## src/rtl/uart_rx.sv

```systemverilog
// Oversampling 8N1 UART receiver with valid/ready output and error pulses.
// Define UART_RX_PARITY_EN to add a parity bit between the data and stop bits.
module uart_rx #(
    parameter int OVERSAMPLE = 16
) (
    input  logic       clk_i,
    input  logic       rst_ni,
    input  logic       rx_tick_i,
    input  logic       rx_i,
    input  logic       parity_odd_i,
    output logic [7:0] data_o,
    output logic       valid_o,
    input  logic       ready_i,
    output logic       frame_err_o,
    output logic       parity_err_o,
    output logic       overrun_o
);

    localparam int TW = $clog2(OVERSAMPLE);
    localparam logic [TW-1:0] MID  = TW'(OVERSAMPLE / 2 - 1);
    localparam logic [TW-1:0] LAST = TW'(OVERSAMPLE - 1);

`ifdef UART_RX_PARITY_EN
    typedef enum logic [2:0] {IDLE, START, DATA, PARITY, STOP} state_t;
`else
    typedef enum logic [2:0] {IDLE, START, DATA, STOP} state_t;
`endif

    state_t          state_q, state_d;
    logic [TW-1:0]   tick_q, tick_d;
    logic [2:0]      bit_q, bit_d;
    logic [7:0]      shift_q, shift_d;
    logic            armed_q, armed_d;
    logic            rx_meta, rx_sync;
    logic            good_frame, frame_bad;
`ifdef UART_RX_PARITY_EN
    logic            perr_q, perr_d, parity_bad;
`else
    logic            unused_parity_odd;
    assign unused_parity_odd = parity_odd_i;
`endif

    // Both synchronizer stages reset high so reset never looks like a start bit
    always_ff @(posedge clk_i or negedge rst_ni) begin
        if (!rst_ni) begin
            rx_meta <= 1'b1;
            rx_sync <= 1'b1;
        end else begin
            rx_meta <= rx_i;
            rx_sync <= rx_meta;
        end
    end

    always_ff @(posedge clk_i or negedge rst_ni) begin
        if (!rst_ni) begin
            state_q <= IDLE;
            tick_q  <= '0;
            bit_q   <= '0;
            shift_q <= '0;
            armed_q <= 1'b0;
`ifdef UART_RX_PARITY_EN
            perr_q  <= 1'b0;
`endif
        end else begin
            state_q <= state_d;
            tick_q  <= tick_d;
            bit_q   <= bit_d;
            shift_q <= shift_d;
            armed_q <= armed_d;
`ifdef UART_RX_PARITY_EN
            perr_q  <= perr_d;
`endif
        end
    end

    always_comb begin
        state_d    = state_q;
        tick_d     = tick_q;
        bit_d      = bit_q;
        shift_d    = shift_q;
        armed_d    = armed_q;
        good_frame = 1'b0;
        frame_bad  = 1'b0;
`ifdef UART_RX_PARITY_EN
        perr_d     = perr_q;
        parity_bad = 1'b0;
`endif
        if (rx_tick_i) begin
            case (state_q)
                IDLE: begin
                    if (rx_sync) begin
                        armed_d = 1'b1;
                    end else if (armed_q) begin
                        armed_d = 1'b0;
                        tick_d  = '0;
                        state_d = START;
                    end
                end
                START: begin
                    if (tick_q == MID) begin
                        if (!rx_sync) begin
                            state_d = DATA;
                            tick_d  = '0;
                            bit_d   = '0;
`ifdef UART_RX_PARITY_EN
                            perr_d  = 1'b0;
`endif
                        end else begin
                            armed_d = 1'b1;
                            state_d = IDLE;
                        end
                    end else begin
                        tick_d = tick_q + TW'(1);
                    end
                end
                DATA: begin
                    tick_d = tick_q + TW'(1);
                    if (tick_q == LAST) begin
                        shift_d = {rx_sync, shift_q[7:1]};
                        bit_d   = bit_q + 3'd1;
                        if (bit_q == 3'd7) begin
`ifdef UART_RX_PARITY_EN
                            state_d = PARITY;
`else
                            state_d = STOP;
`endif
                        end
                    end
                end
`ifdef UART_RX_PARITY_EN
                PARITY: begin
                    tick_d = tick_q + TW'(1);
                    if (tick_q == LAST) begin
                        perr_d  = rx_sync != (^shift_q ^ parity_odd_i);
                        state_d = STOP;
                    end
                end
`endif
                STOP: begin
                    tick_d = tick_q + TW'(1);
                    if (tick_q == LAST) begin
                        state_d = IDLE;
                        armed_d = rx_sync;
                        if (!rx_sync) begin
                            frame_bad = 1'b1;
`ifdef UART_RX_PARITY_EN
                        end else if (perr_q) begin
                            parity_bad = 1'b1;
`endif
                        end else begin
                            good_frame = 1'b1;
                        end
                    end
                end
                default: state_d = IDLE;
            endcase
        end
    end

    // A good frame may reload in the same cycle the old byte is consumed
    always_ff @(posedge clk_i or negedge rst_ni) begin
        if (!rst_ni) begin
            data_o      <= 8'h00;
            valid_o     <= 1'b0;
            frame_err_o <= 1'b0;
            overrun_o   <= 1'b0;
        end else begin
            frame_err_o <= frame_bad;
            overrun_o   <= 1'b0;
            if (good_frame && (!valid_o || ready_i)) begin
                data_o  <= shift_q;
                valid_o <= 1'b1;
            end else begin
                if (good_frame) begin
                    overrun_o <= 1'b1;
                end
                if (valid_o && ready_i) begin
                    valid_o <= 1'b0;
                end
            end
        end
    end

`ifdef UART_RX_PARITY_EN
    always_ff @(posedge clk_i or negedge rst_ni) begin
        if (!rst_ni) begin
            parity_err_o <= 1'b0;
        end else begin
            parity_err_o <= parity_bad;
        end
    end
`else
    assign parity_err_o = 1'b0;
`endif

endmodule
```

## config.mk

```make
export PLATFORM = ihp-sg13g2
export DESIGN_NAME = uart_rx
export DESIGN_NICKNAME = d
export VERILOG_FILES = /design/src/rtl/uart_rx.sv
export SDC_FILE = /design/constraint.sdc
export NUM_CORES = 1
export LEC_CHECK = 0
export ABC_CLOCK_PERIOD_IN_PS = 1500
export BUFFER_PORTS_ARGS = -buffer_cell sg13g2_buf_2
export CAP_MARGIN = 15
export CELL_PAD_IN_SITES_DETAIL_PLACEMENT = 0
export CELL_PAD_IN_SITES_GLOBAL_PLACEMENT = 1
export CORE_MARGIN = 35
export CORE_UTILIZATION = 47
export DETAILED_ROUTE_END_ITERATION = 8
export MAX_ROUTING_LAYER = Metal4
export PLACE_DENSITY = 0.78
export RECOVER_POWER = 100
export SETUP_SLACK_MARGIN = 0.05
export SLEW_MARGIN = 20
export SYNTH_ARGS = -nofsm -noshare
export SYNTH_HDL_FRONTEND = slang
export SYNTH_SLANG_ARGS = --single-unit
```

## constraint.sdc

```tcl
create_clock -name clk_i -period 1.5 [get_ports clk_i]
set_input_delay 0.075 -clock clk_i [delete_from_list [all_inputs] [get_ports clk_i]]
set_output_delay 0.075 -clock clk_i [all_outputs]
set_load 0.005 [all_outputs]
```

==> results of run 1 <==
[logic make-up after synthesis]
logic type	Yosys count
multiplexers	16
AND/OR/NAND/NOR	42
buffers and inverters	12
AO/OA/AOI/OAI	27
XOR/XNOR	1
other	1
flip-flops	31
[cell usage in the layout, fill, tap and decap left out, types with 3 or more instances in the layout]
master	Yosys	final
a21o_1	6	6
a21oi_1	7	7
buf_1	2	20
buf_2	1	3
buf_4	1	9
dfrbpq_1	31	31
inv_1	5	6
mux2_1	16	16
nand2_1	7	7
nand3_1	4	4
nor2_1	9	9
nor2b_1	3	3
o21ai_1	13	13
[metal layers]
layer	track usage, %	up-vias	wire (um)
Metal4	0	0	7
Metal5	-	-	0
Metal1	-	531	-
Metal2	6.66	408	2290
Metal3	4.27	2	1670
[power by group through the flow]
stage / Combinational (mW) / Clock, mW / Sequential [mW]
floorplan: 0.300 / 0 / 1.35
global placement: 0.311 / 0 / 1.37
detailed placement: 0.321 / 0 / 1.38
CTS: 0.324 / 0.413 / 1.37
global route: 0.354 / 0.443 / 1.38
finish: 0.321 / 0.402 / 1.37
[per-stage QoR]
step	util, %	instance area, um2	setup WS [ns]	instances	power, mW
after detailed placement	50.8	2710	0.175	146	1.70
final	53.2	2840	0.143	157	2.09
after CTS	53.7	2870	0.158	157	2.10
after global placement	50.8	2710	0.209	146	1.68
after floorplan	-	2630	0.439	130	1.65
after global routing	53.2	2840	0.0366	157	2.18
[area by class of cell]
type | count | area (um2)
Sequential cell | 31 | 1520
Fill cell | 297 | 2500
Timing Repair Buffer | 24 | 189
Inverter | 5 | 27.2
Clock inverter | 1 | 5.44
Clock buffer | 9 | 131
Multi-Input combinational cell | 86 | 963
Tie cell | 1 | 7.26
[Yosys cell counts, types with 2 or more instances]
library cell,count,area [um2]
dfrbpq_1,31,1520
mux2_1,16,290
o21ai_1,13,118
nor2_1,9,65.3
a21oi_1,7,63.5
nand2_1,7,50.8
a21o_1,6,76.2
inv_1,5,27.2
nand3_1,4,36.3
buf_8,3,70.8
nor2b_1,3,27.2
and3_1,2,25.4
and4_1,2,29.0
buf_1,2,14.5
nand2b_1,2,18.1
nand4_1,2,21.8
nor2b_2,2,25.4
nor3_1,2,18.1
nor4_1,2,21.8
or2_1,2,18.1
[flip-flops by register name (all words and copies together) (netlist names)]
register and count:
rx_sync 1, frame_err_o 1, data_o 8, tick_q 4
armed_q 1, overrun_o 1, shift_q 8, rx_meta 1
state_q 2, bit_q 3, valid_o 1
[final timing paths]
| check | from | endpoint | slack [ns] | depth (start not counted) |
|---|---|---|---|---|
| setup / recovery | tick_q[0] | shift_q[6] | 0.14 | 4 |
| hold / removal | ready_i | overrun_o | 0.08 | 3 |
| setup reg to reg | tick_q[0] | shift_q[6] | 0.14 | 4 |
| hold reg to reg | rx_meta | rx_sync | 0.20 | 0 |
| max in group asynchronous | rst_ni | data_o[5] | 0.85 | 3 |
| min in group asynchronous | rst_ni | tick_q[3] | 0.14 | 1 |
[timing repair]
item                                   CTS  global route
hold buffers                             1             0
resized for setup                        0             0
endpoints found under the hold margin    1             0
[worst max-delay path: stages, from the launching register on]
cell and delay [ns]:
dfrbpq_1 0.25, and3_1 0.24, nand4_1 0.33, buf_1 0.24, mux2_1 0.18
==> flow_summary.json, run 1 <==
{
  "synth-seq-cells": 31,
  "syn_area_mm2": 0.00263,
  "p_per_area_mw_per_mm2": 735,
  "place_congestion": 0.585,
  "drv_cap": 0,
  "num_rows": 19,
  "hpwl_um": 3060,
  "ctsHtreeMaxLevel": 3,
  "start_util_pct": 49.1,
  "clock_latency_ns": 0.21,
  "die-area_mm2": 0.0209,
  "setup_tns_ns": 0,
  "synth.area.mux_share_pct": 11.1,
  "crit_path_end_kind": "register",
  "cts_root_buf": "buf_4",
  "fmax_mhz": 737,
  "antenna_found_initial": 0,
  "dr.first_iter.drc_count": 19,
  "worst_pin_slew_ns": 0.310,
  "postCtsSetupBuffers": 0,
  "grt_pass1_vias": 998,
  "vdd_drop_max_uv": 4610,
  "fin_worst_hold_slack_ns": 0.0827,
  "drcViolationCount": 0,
  "slew_viol_final": 0,
  "swShare_pct": 21.4,
  "seqPwrFrac_pct": 65.4,
  "grt_pass1_wl_um": 6290,
  "ys_types": 28,
  "period_share_pct": 90.5,
  "rsz0062_at_grt": "no",
  "worst_setup_path_start_kind": "register",
  "fin_crit_ns": 1.36,
  "synth_xor_area_share_pct": 0.553,
  "clkSlewWorstSetupHoldPaths_ns": 0.03,
  "firstDrtPassIters": 4,
  "cts.sinks": 31,
  "power.switching_mw": 0.448,
  "drive_gt1_share_pct": 9.55,
  "worst-setup-path-type": "reg -> reg",
  "internal_power_mw": 1.64,
  "critPathMaxFanout": 8,
  "cts_buffer_depth": 2,
  "synth-simple-area-share_pct": 14.9,
  "hold_viol_final": 0,
  "required_ns": 1.59,
  "p_leak_nw": 170,
  "hold_class": "in -> reg",
  "wl_per_cell_um": 25.3,
  "combPwrFrac_pct": 15.4,
  "n_tap_cell": 0,
  "syn_avg_cell_area_um2": 20.2,
  "synth_cells": 130,
  "drv_fanout": 0,
  "ys_seq_area_share_pct": 57.8,
  "synth_comb_area_leader": "simple AND/OR/NAND/NOR gates",
  "dr_total_vias": 941,
  "synth-main-ff-cell": "dfrbpq_1",
  "relSlewSlack_pct": 87.6,
  "p_clk_share_pct": 19.2,
  "fin_skew_ns": 0.00438,
  "ys_warn_count": 1,
  "globalRouteTotalUtil_pct": 3.69,
  "status": "finished clean",
  "diodes": 0,
  "crit_arrival_ns": 1.45,
  "die-height_um": 145,
  "ant_nets": 0,
  "finalSetupViolations": 0,
  "synth_nets": 136,
  "grt_overflow": 0,
  "portBuffers": 15,
  "core_mm2": 0.00534,
  "cts_tree": "done",
  "die_w_um": 145,
  "syn_to_final_growth_pct": 8.22,
  "wl_um": 3970,
  "cts_buffers": 9,
  "grt_max_degree": 9,
  "ioPinCount": 18,
  "synth_compound_area_share_pct": 10.2,
  "nNetsFinal": 164,
  "vias_per_cell": 5.99
}
Power figures use the tool's default switching activity.
==> inputs of run 2 (changes only) <==
ABC_CLOCK_PERIOD_IN_PS = 1120   (was 1500)
BUFFER_PORTS_ARGS = -buffer_cell sg13g2_buf_1   (was -buffer_cell sg13g2_buf_2)
CORE_UTILIZATION = 42   (was 47)
PLACE_DENSITY = 0.74   (was 0.78)
clock period = 1.12 ns   (was 1.5 ns; I/O delays follow)
==> flow_summary.json, run 2 (same netlist as run 1, synthesis figures left out) <==
{
  "status": "finished clean",
  "syn_to_final_growth_pct": 12.6,
  "wl_metal3_um": 1970,
  "hold_class": "in -> reg",
  "layout_common_cells": "buf_1, dfrbpq_1, mux2_1",
  "rr_worst_depth": 5,
  "place_congestion": 0.628,
  "reg2reg_from": "tick_q[2]",
  "portBuffers": 15,
  "clkSlewWorstSetupHoldPaths_ns": 0.04,
  "critPathMaxFanout": 6,
  "multi_input_area_um2": 963,
  "vdd_drop_max_uv": 4790,
  "drv_fanout": 0,
  "r2r_slack_ns": 0.10,
  "reg_top3": "data_o x8, shift_q x8, tick_q x4",
  "p_per_area_mw_per_mm2": 972,
  "relSlewSlack_pct": 90.6,
  "dr_total_vias": 1040,
  "setup_tns_ns": 0,
  "fin_crit_ns": 1.02,
  "final_common_cell": "buf_1",
  "grt_pass1_vias": 1052,
  "dr.first_iter.drc_count": 66,
  "wl_um": 4100,
  "p_leak_nw": 203,
  "nNetsFinal": 178,
  "min_to": "overrun_o",
  "cts_root_buf": "buf_4",
  "globalRouteTotalUtil_pct": 3.63,
  "finalSetupViolations": 0,
  "routed-wl-metal4_um": 119,
  "die_w_um": 149,
  "slew_viol_final": 0,
  "vias_per_cell": 6.08,
  "slowest_stage": "dfrbpq_1",
  "ioPinCount": 18,
  "wl_per_cell_um": 24.0,
  "ant_nets": 0,
  "crit_path_end_kind": "register",
  "firstDrtPassIters": 4,
  "fin_skew_ns": 0.00620,
  "worstPathCellList": "and3_1 -> nand4_1 -> buf_2 -> buf_1 -> mux2_1",
  "min_from": "ready_i",
  "seqCellArea_mm2": 0.00152,
  "core_mm2": 0.00595,
  "diodes": 0,
  "grt_max_degree": 9,
  "ctsHtreeMaxLevel": 3,
  "instances_no_fill": 171,
  "drive_gt1_share_pct": 8.77,
  "drcViolationCount": 0,
  "period_share_pct": 90.6,
  "start_util_pct": 44.1,
  "wl_metal2_um": 2010,
  "crit_arrival_ns": 1.11,
  "rsz0062_at_grt": "no",
  "worst_pin_slew_ns": 0.237,
  "hold_depth": 3,
  "critPathMaxStageDelay_ns": 0.18,
  "cts_tree": "done",
  "dp.cells": 157,
  "num_rows": 20,
  "hold_viol_final": 0,
  "die-height_um": 149,
  "n_tap_cell": 0,
  "fmax_mhz": 985,
  "die-area_mm2": 0.0222,
  "grt_overflow": 0,
  "antenna_found_initial": 0,
  "cts_buffers": 9,
  "rr_endpoint": "shift_q[0]",
  "clock_latency_ns": 0.22,
  "cts.sinks": 31,
  "drv_cap": 0,
  "grt_pass1_wl_um": 6360,
  "worst_setup_path_start_kind": "register",
  "worst-setup-path-type": "reg -> reg",
  "cts_buffer_depth": 2,
  "hpwl_um": 3110,
  "required_ns": 1.22,
  "num-fill-cells": 333
}
-- run 2: power by group --
part / internal (mW) / switching (mW)
logic: 0.231 / 0.299
clock network: 0.296 / 0.256
registers: 1.70 / 0.0871
total: 2.23 / 0.642
-- run 2: per-stage QoR --
step / setup slack [ns] / hold WS, ns / utilization (%) / power (mW) / area (um2)
CTS: 0.0618 / 0.0505 / 49.4 / 2.88 / 2940
finish: 0.105 / 0.0514 / 49.7 / 2.87 / 2960
global placement: 0.0788 / 0.165 / 46.7 / 2.29 / 2780
detailed placement: 0.0313 / 0.166 / 46.7 / 2.32 / 2780
floorplan: 0.0590 / 0.107 / - / 2.21 / 2630
global route: 0.0372 / 0.0460 / 49.7 / 2.99 / 2960
-- run 2: how the worst max path moves through the flow --
stage	startpoint	endpoint	slack [ns]	depth (start not counted)
3_3_place_gp	state_q[1]	shift_q[1]	0.08	4
5_1_grt	tick_q[1]	bit_q[1]	0.04	6
6_report	tick_q[2]	shift_q[0]	0.10	5
3_5_place_dp	state_q[1]	shift_q[1]	0.03	4
2_1_floorplan	tick_q[0]	data_o[1]	0.06	6
4_1_cts	state_q[0]	data_o[6]	0.06	5
-- run 2: final cells by class --
| type | count | area share (%) |
|---|---|---|
| Tie cell | 1 | 0.245 |
| Multi-Input combinational cell | 86 | 32.6 |
| Inverter | 5 | 0.920 |
| Timing Repair Buffer | 38 | 10.2 |
| Clock buffer | 9 | 4.42 |
| Sequential cell | 31 | 51.4 |
| Clock inverter | 1 | 0.184 |
-- run 2: worst max-delay path: cells and delay by family, from the launching register on --
kind / cells / cell delay [ns]
simple gates: 2 / 0.31
buf+inv: 2 / 0.25
flops: 1 / 0.18
mux: 1 / 0.16
-- run 2: layer usage --
layer / vias to the layer above / global-route usage, % / part of all wire (%)
Metal4: 0 / 0 / 2.9
Metal5: - / - / 0
Metal2: 462 / 6.03 / 49
Metal1: 560 / - / -
Metal3: 18 / 4.60 / 48
-- run 2: repair_timing --
action / in CTS / in global routing
endpoints found under the hold margin: 1 / 0
resized for setup: 0 / 2
setup endpoints to repair: 6 / 15
pin swaps: 1 / 1
hold buffers: 1 / 0
setup buffers: 1 / 2
==> inputs of run 3 (changes only) <==
==> constraint.sdc (replaced) <==
create_clock -name clk_i -period 1.12 [get_ports clk_i]
set_input_delay 0.224 -clock clk_i [delete_from_list [all_inputs] [get_ports clk_i]]
set_output_delay 0.224 -clock clk_i [all_outputs]
set_load 0.005 [all_outputs]
==> flow_summary.json, run 3 (same netlist as run 1, synthesis figures left out) <==
{
  "hold_depth": 2,
  "p_per_area_mw_per_mm2": 974,
  "postCtsSetupBuffers": 0,
  "place_congestion": 0.633,
  "dr.first_iter.drc_count": 52,
  "hpwl_um": 3170,
  "status": "finished clean",
  "cp_num_buf_inv": 1,
  "drcViolationCount": 0,
  "stdcell_area_mm2": 0.00293,
  "post-route-util_pct": 49.3,
  "dp.cells": 158,
  "vias_per_cell": 6.14,
  "worst_pin_slew_ns": 0.241,
  "critPathMaxFanout": 8,
  "start_util_pct": 44.1,
  "worst-setup-path-type": "reg -> reg",
  "syn_to_final_growth_pct": 11.7,
  "cts_root_buf": "buf_4",
  "die-area_mm2": 0.0222,
  "grt_max_degree": 9,
  "fin_skew_ns": 0.00554,
  "cts.sinks": 31,
  "reg_top3": "data_o x8, shift_q x8, tick_q x4",
  "n_tap_cell": 0,
  "die-height_um": 149,
  "num_rows": 20,
  "final_common_cell": "buf_1",
  "dpl-instance-area_mm2": 0.00280,
  "clkSlewWorstSetupHoldPaths_ns": 0.04,
  "drv_fanout": 0,
  "cts_resized": 0,
  "wl_um": 4150,
  "rr_worst_depth": 5,
  "clock_latency_ns": 0.21,
  "core_mm2": 0.00595,
  "instances_no_fill": 168,
  "critPathTopFamily": "simple AND/OR/NAND/NOR gates",
  "p_leak_nw": 203,
  "ant_nets": 0,
  "cts_tree": "done",
  "grt_overflow": 0,
  "portBuffers": 15,
  "firstDrtPassIters": 4,
  "slowest_stage": "dfrbpq_2",
  "slew_viol_final": 0,
  "setup_tns_ns": 0,
  "cts_hold_buf": 0,
  "finalSetupViolations": 0,
  "diodes": 0,
  "crit_path_end_kind": "register",
  "globalRouteTotalUtil_pct": 3.70,
  "fin_crit_ns": 0.999,
  "ioPinCount": 18,
  "drv_cap": 0,
  "critPathMaxStageDelay_ns": 0.22,
  "fmax_mhz": 1000,
  "vdd_drop_max_uv": 4340,
  "cts_buffers": 9,
  "wl_per_cell_um": 24.7,
  "grt_pass1_wl_um": 6530,
  "cts_buffer_depth": 2,
  "period_share_pct": 89.2,
  "drive_gt1_share_pct": 10.1,
  "rsz0062_at_grt": "no",
  "worstPathCellList": "and2_2 -> nand4_1 -> nor2b_2 -> buf_8 -> mux2_1",
  "worst-path-stages": 5,
  "hold_viol_final": 0,
  "ctsHtreeMaxLevel": 3,
  "nNetsFinal": 175,
  "dr_total_vias": 1032,
  "relSlewSlack_pct": 90.4,
  "required_ns": 1.21,
  "worst_setup_path_start_kind": "register",
  "hold_class": "in -> reg",
  "layout_common_cells": "buf_1, dfrbpq_1, mux2_1",
  "die_w_um": 149,
  "antenna_found_initial": 0,
  "grt_pass1_vias": 1075,
  "crit_arrival_ns": 1.09
}
[run 3: path summary, 6_finish.rpt]
path | startpoint | slack, ns | endpoint
max | state_q[0] | 0.12 | data_o[0]
min | rx_i | 0.12 | rx_meta
max reg2reg | state_q[0] | 0.12 | data_o[0]
min reg2reg | rx_meta | 0.20 | rx_sync
max in group asynchronous | rst_ni | 0.51 | frame_err_o
min in group asynchronous | rst_ni | 0.30 | shift_q[7]
[run 3: power by group]
group	switching, mW	internal, mW
logic	0.298	0.230
registers	0.0794	1.70
clock network	0.250	0.296
total	0.627	2.23
[run 3: worst register-to-register path, stage delays in order (launching register included)]
cell	delay, ns
dfrbpq_2	0.22
and2_2	0.13
nand4_1	0.16
nor2b_2	0.09
buf_8	0.10
mux2_1	0.17
[run 3: layout make-up]
class                   count  area [um2]
fillers                   345        3020
flip-flops and latches     31        1520
multi-input cells          86         963
repair buffers             35         279
clock buffers               9         131
inverters                   5        27.2
tie cells                   1        7.26
clock inverters             1        5.44
[run 3: through the flow]
step | power [mW] | worst slack, ns | hold slack (ns)
floorplan | 2.21 | 0.0590 | 0.184
global placement | 2.29 | 0.0656 | 0.191
detailed placement | 2.31 | 0.0378 | 0.193
CTS | 2.86 | 0.0783 | 0.106
global route | 2.99 | 0.0568 | 0.0990
finish | 2.86 | 0.121 | 0.117
[run 3: per-layer routing]
metal / vias to the layer above / wire [um] / GRT usage [%]
Metal5: - / 0 / -
Metal4: 0 / 57 / 0
Metal1: 553 / - / -
Metal3: 12 / 1890 / 4.47
Metal2: 467 / 2200 / 6.41
